`config.mk`:
```
export PLATFORM = ihp-sg13g2
export DESIGN_NAME = bmc_line_encoder_flat
export DESIGN_NICKNAME = d
export VERILOG_FILES = /design/src/rtl/bmc_line_encoder_if.sv /design/src/rtl/bmc_line_encoder.sv /design/src/flat_wrapper.sv
export SDC_FILE = /design/constraint.sdc
export NUM_CORES = 1
export LEC_CHECK = 0
export BUFFER_PORTS_ARGS = -buffer_cell sg13g2_buf_2
export CORE_UTILIZATION = 55
export CTS_BUF_LIST = sg13g2_buf_4 sg13g2_buf_8
export CTS_CLUSTER_SIZE = 8
export DETAILED_ROUTE_END_ITERATION = 10
export PLACE_DENSITY = 0.77
export SKIP_CTS_REPAIR_TIMING = 1
export SLEW_MARGIN = 20
export SYNTH_ARGS = -nofsm -noshare
export SYNTH_HDL_FRONTEND = slang
export SYNTH_SLANG_ARGS = --single-unit
```
`constraint.sdc`:
```
create_clock -name clk -period 1.8 [get_ports clk]
set_input_delay 0.18 -clock clk [delete_from_list [all_inputs] [get_ports clk]]
set_output_delay 0.18 -clock clk [all_outputs]
set_load 0.02 [all_outputs]
```
`src/rtl/bmc_line_encoder_if.sv`:
```
// ============================================================================
// Module   : bmc_line_encoder_if
// Purpose  : Subframe valid/ready handshake into the BMC line encoder.
// Revision : 1.0 - initial release
// ============================================================================
`timescale 1ns/1ps
`default_nettype none

interface bmc_line_encoder_if;
  logic [1:0]  sub_pre;
  logic [27:0] sub_data;
  logic        sub_valid;
  logic        sub_ready;

  modport master (output sub_pre, output sub_data, output sub_valid, input sub_ready);
  modport slave  (input sub_pre, input sub_data, input sub_valid, output sub_ready);
endinterface

`default_nettype wire

```
`src/rtl/bmc_line_encoder.sv`:
```
// ============================================================================
// Module   : bmc_line_encoder
// Purpose  : Serialises buffered S/PDIF-style subframes onto the line as
//            biphase-mark code with preamble insertion and parity generation.
// Revision : 1.0 - initial release
// ============================================================================
`timescale 1ns/1ps
`default_nettype none

module bmc_line_encoder #(
  parameter int CLKS_PER_HALFBIT = 4
) (
  input  logic               clk,
  input  logic               rst,
  bmc_line_encoder_if.slave  sub,
  output logic               line_out,
  output logic               busy,
  output logic               underrun
);

  localparam int          CNT_W      = $clog2(CLKS_PER_HALFBIT);
  localparam logic [7:0]  c_pre_z    = 8'b11101000;
  localparam logic [7:0]  c_pre_x    = 8'b11100010;
  localparam logic [7:0]  c_pre_y    = 8'b11100100;
  localparam logic [27:0] c_body_msk = 28'h7FF_FFFF;

  logic             r_hold_full;
  logic [1:0]       r_hold_pre;
  logic [27:0]      r_hold_data;

  logic             r_busy;
  logic             r_line;
  logic             r_underrun;
  logic             r_lp;
  logic [7:0]       r_pre;
  logic [27:0]      r_shift;
  logic [5:0]       r_half;
  logic [CNT_W-1:0] r_cnt;

  logic             w_cell_end;
  logic             w_frame_end;
  logic             w_load;
  logic             w_accept;
  logic [5:0]       w_nh;
  logic [7:0]       w_pat;
  logic [27:0]      w_body;
  logic             w_next_line;

  assign w_accept    = sub.sub_valid && !r_hold_full;
  assign w_cell_end  = r_busy && (r_cnt == CNT_W'(CLKS_PER_HALFBIT - 1));
  assign w_frame_end = w_cell_end && (r_half == 6'd63);
  assign w_load      = r_hold_full && (!r_busy || w_frame_end);
  assign w_nh        = r_half + 6'd1;
  // Upstream parity slot is discarded; it is regenerated below.
  assign w_body      = r_hold_data & c_body_msk;

  always_comb begin
    w_pat = c_pre_x;
    case (r_hold_pre)
      2'd0:    w_pat = c_pre_z;
      2'd2:    w_pat = c_pre_y;
      default: w_pat = c_pre_x;
    endcase
  end

  // Level for the half-cell that starts on the next clock.
  always_comb begin
    w_next_line = r_line;
    if (w_nh < 6'd8) begin
      w_next_line = r_pre[~w_nh[2:0]] ^ r_lp;
    end else if (!w_nh[0]) begin
      w_next_line = ~r_line;
    end else begin
      w_next_line = r_line ^ r_shift[0];
    end
  end

  always_ff @(posedge clk) begin
    if (rst) begin
      r_hold_full <= 1'b0;
      r_hold_pre  <= 2'd0;
      r_hold_data <= '0;
      r_busy      <= 1'b0;
      r_line      <= 1'b0;
      r_underrun  <= 1'b0;
      r_lp        <= 1'b0;
      r_pre       <= '0;
      r_shift     <= '0;
      r_half      <= '0;
      r_cnt       <= '0;
    end else begin
      r_underrun <= 1'b0;
      if (w_accept) begin
        r_hold_full <= 1'b1;
        r_hold_pre  <= sub.sub_pre;
        r_hold_data <= sub.sub_data;
      end
      if (w_load) begin
        r_hold_full <= 1'b0;
        r_busy      <= 1'b1;
        r_half      <= '0;
        r_cnt       <= '0;
        r_pre       <= w_pat;
        r_lp        <= r_line;
        r_line      <= w_pat[7] ^ r_line;
        r_shift     <= {^w_body, w_body[26:0]};
      end else if (w_frame_end) begin
        r_busy     <= 1'b0;
        r_underrun <= 1'b1;
        r_half     <= '0;
        r_cnt      <= '0;
      end else if (w_cell_end) begin
        r_cnt  <= '0;
        r_half <= w_nh;
        r_line <= w_next_line;
        if (w_nh >= 6'd8 && w_nh[0]) begin
          r_shift <= r_shift >> 1;
        end
      end else if (r_busy) begin
        r_cnt <= r_cnt + CNT_W'(1);
      end
    end
  end

  assign sub.sub_ready = ~r_hold_full;
  assign line_out      = r_line;
  assign busy          = r_busy;
  assign underrun      = r_underrun;

endmodule

`default_nettype wire

```
`src/flat_wrapper.sv`:
```
// flat-port wrapper written by rule: the top's interface ports become plain ports
module bmc_line_encoder_flat 
#(
  parameter int CLKS_PER_HALFBIT = 4
)
  (clk, rst, line_out, busy, underrun, sub_sub_pre, sub_sub_data, sub_sub_valid, sub_sub_ready);
  bmc_line_encoder_if sub_i ();
  input  logic clk;
  input  logic rst;
  output logic line_out;
  output logic busy;
  output logic underrun;
  input wire logic [$bits(sub_i.sub_pre)-1:0] sub_sub_pre;
  input wire logic [$bits(sub_i.sub_data)-1:0] sub_sub_data;
  input wire logic [$bits(sub_i.sub_valid)-1:0] sub_sub_valid;
  output wire logic [$bits(sub_i.sub_ready)-1:0] sub_sub_ready;
  assign sub_i.sub_pre = sub_sub_pre;
  assign sub_i.sub_data = sub_sub_data;
  assign sub_i.sub_valid = sub_sub_valid;
  assign sub_sub_ready = sub_i.sub_ready;
  bmc_line_encoder #(.CLKS_PER_HALFBIT(CLKS_PER_HALFBIT)) u_core (.clk(clk), .rst(rst), .sub(sub_i), .line_out(line_out), .busy(busy), .underrun(underrun));
endmodule
```
==> flow_metrics.env, run 1 <==
export IMPL_power_density_nw_per_um2=479.5
export IMPL_num_rows=29
export IMPL_hold_path_startpoint="sub_sub_data[20]"
export IMPL_drc=0
export IMPL_hold_viol=0
export IMPL_synth_area_top_cells="dfrbpq_1 (52%), mux2_1 (7.6%), nand2_1 (7.2%), nor2_1 (7.2%), a21oi_1 (5.8%)"
export IMPL_synth_top_cell_by_area="dfrbpq_1"
export IMPL_area_delta_synth_final_pct=18.91
export IMPL_diodes=0
export IMPL_violations="max-fanout violations"
export IMPL_rr_worst_depth=7
export IMPL_fp_dieH_um=147.1
export IMPL_clockPowerShare_pct=28.1
export IMPL_die_x_um=147.1
export IMPL_clk_latency_ps=330
export IMPL_first_pass_iters=4
export IMPL_drv_fanout=1
export IMPL_relSlewSlack_pct=87.71
export IMPL_ir_worst_vdd_v=0.005003
export IMPL_track_usage_pct=7.299
export IMPL_tightest_slew_ps=308.3
export IMPL_synth_avg_cell_area_um2=17.08
export IMPL_p_leak_uw=0.2952
export IMPL_wl_mm=11.08
export IMPL_reg2reg_slack_ps=220
export IMPL_cts_buffers=17
export IMPL_synth_common_cells="dfrbpq_1 (74), nand2_1 (69), nor2_1 (69)"
export IMPL_rr_startpoint="u_core.r_half[1]"
export IMPL_synth_seq_area_share_pct=52.41
export IMPL_clock_skew_ps=3.146
export IMPL_yosys_warnings=1
export IMPL_crit_path_start="u_core.r_half[1]"
export IMPL_cp_arrival_ps=1770
export IMPL_drtIter0Drc=140
export IMPL_fmax_mhz=632.3
export IMPL_hp_class="in2reg"
export IMPL_hpwl_mm=8.371
export IMPL_avgRoutedWirePerCell_um=20.14
export IMPL_synth_seq_cells=74
export IMPL_r2r_end="u_core.r_shift[7]"
export IMPL_h_tree_depth=4
export IMPL_vias_per_cell=5.362
export IMPL_core_area_um2=12260
export IMPL_timing_final_crit_share_pct=87.86
export IMPL_cp_start_kind="register"
export IMPL_cts_root_buf="buf_4"
export IMPL_drv_slew=0
export IMPL_synth_ff_type="dfrbpq_1"
export IMPL_synth_top_area_share_pct=52.41
export IMPL_yosysUniqueCellTypes=26
export IMPL_cp_required_ps=1980
export IMPL_grt_setup_unrepaired="no"
export IMPL_intPower_uw=3245
export IMPL_die_area_um2=21650
export IMPL_io_pins=37
export IMPL_initial_utilization_pct=56.42
export IMPL_path_max_fanout=7
export IMPL_clockBufferDepth=2
export IMPL_max_cap_viol_count=0
export IMPL_crit_path_end_kind="register"
export IMPL_synthCells=405
export IMPL_gp_congestion=0.4854
export IMPL_overflow=0
export IMPL_syn_area_um2=6916
export IMPL_vias=2949
export IMPL_drive_above_1_share_pct=10.91
export IMPL_path_class="reg2reg"
export IMPL_cts_sinks=74
export IMPL_hold_path_depth=3
export IMPL_status="finished with violations"
export IMPL_setup_viol=0
export IMPL_switchingPower_uw=698.6
export IMPL_antenna_left=0
export IMPL_finalCriticalPeriod_ps=1581
export IMPL_post_synth_top_count_cell="dfrbpq_1"
export IMPL_placement_io_buffers=35
export IMPL_p_sw_share_pct=17.72
export IMPL_tns_ps=0
export IMPL_p_seq_share_pct=61.3
export IMPL_combPwrFrac_pct=10.6
export IMPL_grt_first_pass_wirelength_mm=18.04
export IMPL_min_delay_worst_endpoint="u_core.r_hold_data[20]"
export IMPL_nNetsFinal=579
export IMPL_clk_pin_slew_ps=30
export IMPL_cts_tree="built"
export IMPL_grt_antenna_before_repair=0
export IMPL_finish_utilization_pct=67.09
export IMPL_tap_cells=0
export IMPL_grt_pass1_vias=3058
export IMPL_grt_max_degree=17
==> kinds of logic (layout without fill, tap and decap cells) <==
| logic type | after synthesis | count (layout) | synth area share, % |
|---|---|---|---|
| compound gates | 53 | 53 | 7.214 |
| xor+xnor | 34 | 34 | 7.135 |
| buf+inv | 27 | 99 | 4.276 |
| flops | 74 | 74 | 52.41 |
| mux | 29 | 29 | 7.608 |
| other cells | 1 | 74 | 0.1049 |
| simple gates | 187 | 187 | 21.25 |
==> sequential cells by signal, indices dropped and copies added (netlist names) <==
signal and count:
u_core.r_shift 28, u_core.busy 1, u_core.r_cnt 2, u_core.r_hold_data 27, u_core.line_out 1, u_core.r_pre 4, u_core.r_hold_full 1, u_core.underrun 1
u_core.r_hold_pre 2, u_core.r_half 6, u_core.r_lp 1
==> per-layer routing <==
metal	up-vias	global-route usage, %	wire length (µm)
Metal4	2	0	280
Metal5	-	0	20
Metal1	1609	-	-
Metal2	1288	19.80	6426
Metal3	50	10.52	4349
==> placed cells by master (no fill, tap or decap), types with 2 or more instances in the layout <==
cell	count
nor2_1	69
xnor2_1	25
buf_1	32
nand3b_1	3
tiehi	74
dlygate4sd3_1	2
dfrbpq_1	74
buf_8	17
nor2_2	3
a21oi_1	44
nand2_1	69
nand3_1	5
nand2b_1	3
a21o_1	3
mux2_1	29
buf_2	38
o21ai_1	4
xor2_1	9
inv_1	9
nor3_1	31
==> layout make-up <==
cell class | instances | area (µm²)
clock buffer | 17 | 391.9
clock inverter | 6 | 32.66
fill | 600 | 4035
inverter | 3 | 16.33
multi-input combinational | 303 | 2988
sequential | 74 | 3625
tie | 74 | 537.1
timing repair buffer | 73 | 633.2
==> per-stage QoR <==
step	instances	power, µW	hold slack (ps)	area, µm²	setup slack (ps)
finish	550	3943	20.89	8225	218.6
global route	550	4095	1.491	8225	49.03
CTS	548	3964	6.853	8192	211.9
detailed placement	525	2849	294.1	7767	259.8
global placement	525	2833	288.3	7767	294.8
floorplan	478	2757	273.4	7446	360.3
==> critical path: stages (launching register included) <==
cell and delay, ps:
dfrbpq_1 250, nand3_1 130, or3_1 220, a21o_1 240
o21ai_1 190, buf_1 220, nor2_1 70, nor3_1 110
==> worst max path at each step <==
stage | to | slack (ps)
6_report | u_core.r_shift[7] | 220
5_1_grt | u_core.r_shift[7] | 50
4_1_cts | u_core.r_shift[7] | 210
3_5_place_dp | u_core.r_shift[12] | 260
3_3_place_gp | u_core.r_pre[3] | 290
2_1_floorplan | u_core.r_shift[18] | 360
==> power by group through the flow <==
stage | combinational [µW] | sequential (µW) | clock (µW)
finish | 417 | 2420 | 1110
global route | 466 | 2430 | 1200
CTS | 414 | 2420 | 1130
detailed placement | 410 | 2440 | 0
global placement | 398 | 2440 | 0
floorplan | 333 | 2420 | 0
Note: power is estimated with default switching activity, not from simulation.
==> run 2: changes to the inputs <==
CORE_MARGIN = 25   (was unset)
==> run 2 against run 1 <==
  * Clock skew up 0.62 ps
  * Critical path type unchanged
  * Combinational power grew 2%
  * Final area is 1.3% higher
  * Register-to-register slack got worse by 60 ps
  * The flow still finishes with violations (max-fanout violations)
  * Die area grew 21%
  * Sequential power barely moved
  * Sequential share of layout area is 0.59 points lower
  * Via count fell by 2.0%
  * First-iteration DRC count increased by 11%
  * Routed wire length up 2.5%
  * Total power up 0.45%
==> flow_metrics.env, run 2 (synthesized netlist as in run 1, its figures left out) <==
export IMPL_fp_dieH_um=162.1
export IMPL_avgRoutedWirePerCell_um=20.31
export IMPL_h_tree_depth=4
export IMPL_path_class="reg2reg"
export IMPL_rr_startpoint="u_core.r_half[2]"
export IMPL_p_leak_uw=0.2829
export IMPL_top_register="u_core.r_shift"
export IMPL_reg_largest_list="u_core.r_shift x28, u_core.r_hold_data x27, u_core.r_half x6"
export IMPL_cp_required_ps=1990
export IMPL_area_delta_synth_final_pct=20.51
export IMPL_overflow=0
export IMPL_tns_ps=0
export IMPL_relSlewSlack_pct=83.72
export IMPL_violations="max-fanout violations"
export IMPL_drtIter0Drc=156
export IMPL_hold_slack_ps=16.26
export IMPL_first_pass_iters=4
export IMPL_ir_worst_vdd_v=0.005976
export IMPL_regArea_um2=3625
export IMPL_status="finished with violations"
export IMPL_grt_pass1_vias=2955
export IMPL_fmax_mhz=609.2
export IMPL_hold_path_startpoint="sub_sub_data[21]"
export IMPL_gp_congestion=0.4939
export IMPL_crit_path_end_kind="register"
export IMPL_multi_input_area_um2=2988
export IMPL_tap_cells=0
export IMPL_cts_root_buf="buf_4"
export IMPL_drive_above_1_share_pct=10.38
export IMPL_tightest_slew_ps=408.3
export IMPL_hold_viol=0
export IMPL_clock_skew_ps=3.770
export IMPL_initial_utilization_pct=56.66
export IMPL_crit_path_start="u_core.r_half[2]"
export IMPL_crit_path_end="u_core.r_shift[7]"
export IMPL_vias=2891
export IMPL_finalCriticalPeriod_ps=1641
export IMPL_grt_setup_unrepaired="no"
export IMPL_vias_per_cell=5.172
export IMPL_clk_latency_ps=330
export IMPL_clockBufferDepth=2
export IMPL_wl_mm=11.36
export IMPL_cts_tree="built"
export IMPL_timing_final_crit_share_pct=91.19
export IMPL_finalWorstSetupSlack_ps=158.6
export IMPL_reg2reg_slack_ps=160
export IMPL_drv_slew=0
export IMPL_io_pins=37
export IMPL_cts_sinks=74
export IMPL_grt_first_pass_wirelength_mm=18.32
export IMPL_r2r_end="u_core.r_shift[7]"
export IMPL_cts_buffers=17
export IMPL_cp_arrival_ps=1830
export IMPL_die_area_um2=26290
export IMPL_num_rows=29
export IMPL_clk_pin_slew_ps=30
export IMPL_diodes=0
export IMPL_placement_io_buffers=35
export IMPL_core_area_um2=12210
export IMPL_setup_viol=0
export IMPL_drc=0
export IMPL_place_worst_setup_slack_ps=138.8
export IMPL_track_usage_pct=6.147
export IMPL_fill_cells=592
export IMPL_hp_class="in2reg"
export IMPL_hpwl_mm=8.668
export IMPL_grt_antenna_before_repair=0
export IMPL_mostFrequentLayoutCells="dfrbpq_1 (74), tiehi (74), nor2_1 (69), nand2_1 (69), a21oi_1 (44)"
export IMPL_cp_start_kind="register"
export IMPL_nNetsFinal=588
export IMPL_largest_reg_flops=28
export IMPL_antenna_left=0
export IMPL_die_x_um=162.1
export IMPL_rr_worst_depth=7
export IMPL_path_max_fanout=8
export IMPL_finish_utilization_pct=68.28
export IMPL_max_cap_viol_count=0
export IMPL_grt_max_degree=17
export IMPL_power_density_nw_per_um2=475.2
export IMPL_drv_fanout=1
==> run 2: worst min path at each step <==
stage | endpoint | slack (ps) | cells past startpoint
floorplan | u_core.r_pre[2] | 270 | 2
global placement | u_core.r_pre[2] | 290 | 2
detailed placement | u_core.r_pre[2] | 290 | 2
CTS | u_core.r_hold_data[26] | 3 | 3
global route | u_core.r_hold_data[15] | 0.5 | 3
finish | u_core.r_hold_data[21] | 20 | 3
==> run 2: layer usage <==
metal / wire length [µm] / vias up / global-route usage [%] / share of wire (%)
Metal4: 129 / 0 / 0.05187 / 1.1
Metal1: - / 1621 / - / -
Metal3: 4729 / 30 / 9.417 / 42
Metal5: 0 / - / 0 / 0
Metal2: 6497 / 1240 / 15.85 / 57
==> run 2: per-stage QoR <==
stage,instances,total power [µW],area (µm²)
floorplan,478,2757,7446
global placement,527,2835,7762
detailed placement,527,2850,7762
CTS,550,3971,8187
global route,559,4117,8335
finish,559,3961,8335
==> run 2: final cells by class <==
class,instances,area share (%)
flip-flops and latches,74,43.49
clock buffers,17,4.702
inverters,3,0.1959
repair buffers,82,8.925
clock inverters,6,0.3918
tie cells,74,6.443
multi-input cells,303,35.85
==> run 2: report_power, final <==
part / switching [µW] / total [µW] / internal (µW)
clock network: 438 / 1120 / 679
logic: 221 / 427 / 206
registers: 51.2 / 2420 / 2370
total: 710 / 3960 / 3250
==> run 2: worst max-delay path, stage by stage (launching register included) <==
cell and delay (ps):
dfrbpq_1 250, nand3_1 200, or3_1 240, a21o_1 200, o21ai_1 200, buf_1 240
nor2_1 70, nor3_1 100
==> run 3: changes to the inputs <==
CORE_UTILIZATION = 54   (was 55)
PLACE_DENSITY = 0.79   (was 0.77)
clock period = 1.5 ns   (was 1.8 ns; I/O delays follow)
==> run 3 against run 2 <==
  * The flow still finishes with violations (max-fanout violations)
  * Final area up 5.6%
  * Routed wire length is 10% higher
  * Utilization grew 3.2 points
  * Total power increased by 22%
  * Non-clock buffer count is 30 higher
  * Flip-flop and latch count did not move
  * Clock skew shrank 0.56 ps
  * Sequential share of layout area down 2.3 points
  * Clock power increased by 21%
  * Critical endpoint is now u_core.r_shift[15]
  * Largest cell class unchanged
==> flow_metrics.env, run 3 (synthesized netlist as in run 1, its figures left out) <==
export IMPL_status="finished with violations"
export IMPL_violations="max-fanout violations"
export IMPL_cpPeakStageDelay_ps=220
export IMPL_path_class="reg2reg"
export IMPL_metal3WireLength_mm=4.748
export IMPL_die_area_um2=26630
export IMPL_drc=0
export IMPL_crit_path_end_kind="register"
export IMPL_clockBufferDepth=2
export IMPL_power_density_nw_per_um2=548.2
export IMPL_cp_arrival_ps=1590
export IMPL_path_cells="nand3_1 -> or3_1 -> a21o_2 -> buf_4 -> buf_1 -> mux2_1 -> nor2_1 -> nor3_1"
export IMPL_area_delta_synth_final_pct=27.31
export IMPL_num_rows=29
export IMPL_fp_dieH_um=163.2
export IMPL_die_x_um=163.2
export IMPL_timing_final_crit_share_pct=92.48
export IMPL_track_usage_pct=6.421
export IMPL_gr_usage_metal2_pct=17.44
export IMPL_overflow=0
export IMPL_clk_pin_slew_ps=30
export IMPL_tightest_slew_ps=573.5
export IMPL_r2r_end="u_core.r_shift[15]"
export IMPL_cts_tree="built"
export IMPL_hold_path_startpoint="sub_sub_data[7]"
export IMPL_grt_busiest_layer="Metal2"
export IMPL_nNetsFinal=618
export IMPL_cp_num_buf_inv=2
export IMPL_mostFrequentLayoutCells="tiehi (74), dfrbpq_1 (73), nor2_1 (69), nand2_1 (69), a21oi_1 (44)"
export IMPL_hp_class="in2reg"
export IMPL_h_tree_depth=4
export IMPL_initial_utilization_pct=56.17
export IMPL_max_cap_viol_count=0
export IMPL_first_pass_iters=4
export IMPL_hpwl_mm=8.690
export IMPL_grt_util_metal4_pct=0
export IMPL_drtIter0Drc=206
export IMPL_drv_fanout=1
export IMPL_crit_family="simple AND/OR/NAND/NOR gates"
export IMPL_rr_worst_depth=8
export IMPL_drv_slew=0
export IMPL_diodes=0
export IMPL_ir_worst_vdd_v=0.004809
export IMPL_grt_antenna_before_repair=0
export IMPL_layout_commonest_cell="tiehi"
export IMPL_wl_metal2_mm=7.496
export IMPL_min_delay_worst_endpoint="u_core.r_hold_data[7]"
export IMPL_clk_latency_ps=340
export IMPL_antenna_left=0
export IMPL_placement_io_buffers=35
export IMPL_gp_congestion=0.4884
export IMPL_wl_metal4_um=271
export IMPL_reg2reg_slack_ps=110
export IMPL_relSlewSlack_pct=77.13
export IMPL_clock_skew_ps=3.212
export IMPL_fmax_mhz=720.9
export IMPL_fill_cells=567
export IMPL_grt_first_pass_wirelength_mm=19.09
export IMPL_finalCriticalPeriod_ps=1387
export IMPL_p_leak_uw=0.2716
export IMPL_p_total_uw=4827
export IMPL_largest_reg_flops=28
export IMPL_grt_pass1_vias=3069
export IMPL_cts_root_buf="buf_4"
export IMPL_cp_start_kind="register"
export IMPL_drive_above_1_share_pct=11.88
export IMPL_cts_buffers=17
export IMPL_io_pins=37
export IMPL_tns_ps=0
export IMPL_rr_startpoint="u_core.r_half[4]"
export IMPL_core_area_um2=12310
export IMPL_metal3_usage_pct=9.206
export IMPL_top_register="u_core.r_shift"
export IMPL_cts_sinks=74
export IMPL_setup_viol=0
export IMPL_finish_utilization_pct=71.51
export IMPL_grt_max_degree=17
export IMPL_wl_mm=12.53
export IMPL_hold_viol=0
export IMPL_reg_largest_list="u_core.r_shift x28, u_core.r_hold_data x27, u_core.r_half x6"
export IMPL_hold_path_depth=3
export IMPL_path_max_fanout=8
export IMPL_crit_slowest_cell="dfrbpq_1"
export IMPL_cp_required_ps=1710
export IMPL_avgRoutedWirePerCell_um=21.26
export IMPL_tap_cells=0
export IMPL_grt_setup_unrepaired="no"
export IMPL_vias_per_cell=5.334
export IMPL_vias=3142
[run 3: changes by cell type in the layout (fill, tap and decap cells not counted)]
cell	change
a21o_2	+1
buf_1	-1
a21o_1	-1
buf_8	+2
buf_2	+6
dlygate4sd3_1	+21
dfrbpq_2	+1
buf_4	+2
dfrbpq_1	-1
[run 3: worst max-delay path by stage]
stage	startpoint	end	cells past startpoint
floorplan	u_core.busy	u_core.r_shift[18]	9
global placement	u_core.r_cnt[0]	u_core.r_shift[15]	8
detailed placement	u_core.r_cnt[1]	u_core.r_shift[15]	8
CTS	u_core.r_cnt[1]	u_core.r_shift[15]	8
global route	u_core.r_half[4]	u_core.r_shift[15]	8
finish	u_core.r_half[4]	u_core.r_shift[15]	8
[run 3: layout make-up]
cell class / count / area (µm²) / area share [%]
clock inverter: 6 / 32.66 / 0.3709
clock buffer: 17 / 391.9 / 4.451
inverter: 3 / 16.33 / 0.1855
sequential: 74 / 3627 / 41.19
multi-input combinational: 303 / 2990 / 33.96
timing repair buffer: 112 / 1210 / 13.74
tie: 74 / 537.1 / 6.099
[run 3: report_power, final]
group | switching (µW) | internal (µW)
Clock | 533 | 816
Sequential | 63.8 | 2840
Combinational | 282 | 293
[run 3: per-layer routing]
metal / vias up / share of wire, %
Metal5: - / 0.064
Metal3: 67 / 38
Metal4: 3 / 2.2
Metal2: 1381 / 60
Metal1: 1691 / -
[run 3: tightest hold or removal path: stages]
cell and delay (ps):
buf_2 60, nand2_1 50, a21oi_1 70
[run 3: stage by stage]
| step | setup slack [ps] | hold slack (ps) | instance area, µm² | cells |
|---|---|---|---|---|
| finish | 112.8 | 33.30 | 8805 | 589 |
| global route | 0.3259 | 14.41 | 8805 | 589 |
| CTS | 70.70 | -34.94 | 8295 | 557 |
| detailed placement | 63.67 | 294.9 | 7871 | 534 |
| global placement | 121.8 | 285.7 | 7871 | 534 |
| floorplan | 60.26 | 255.8 | 7446 | 478 |
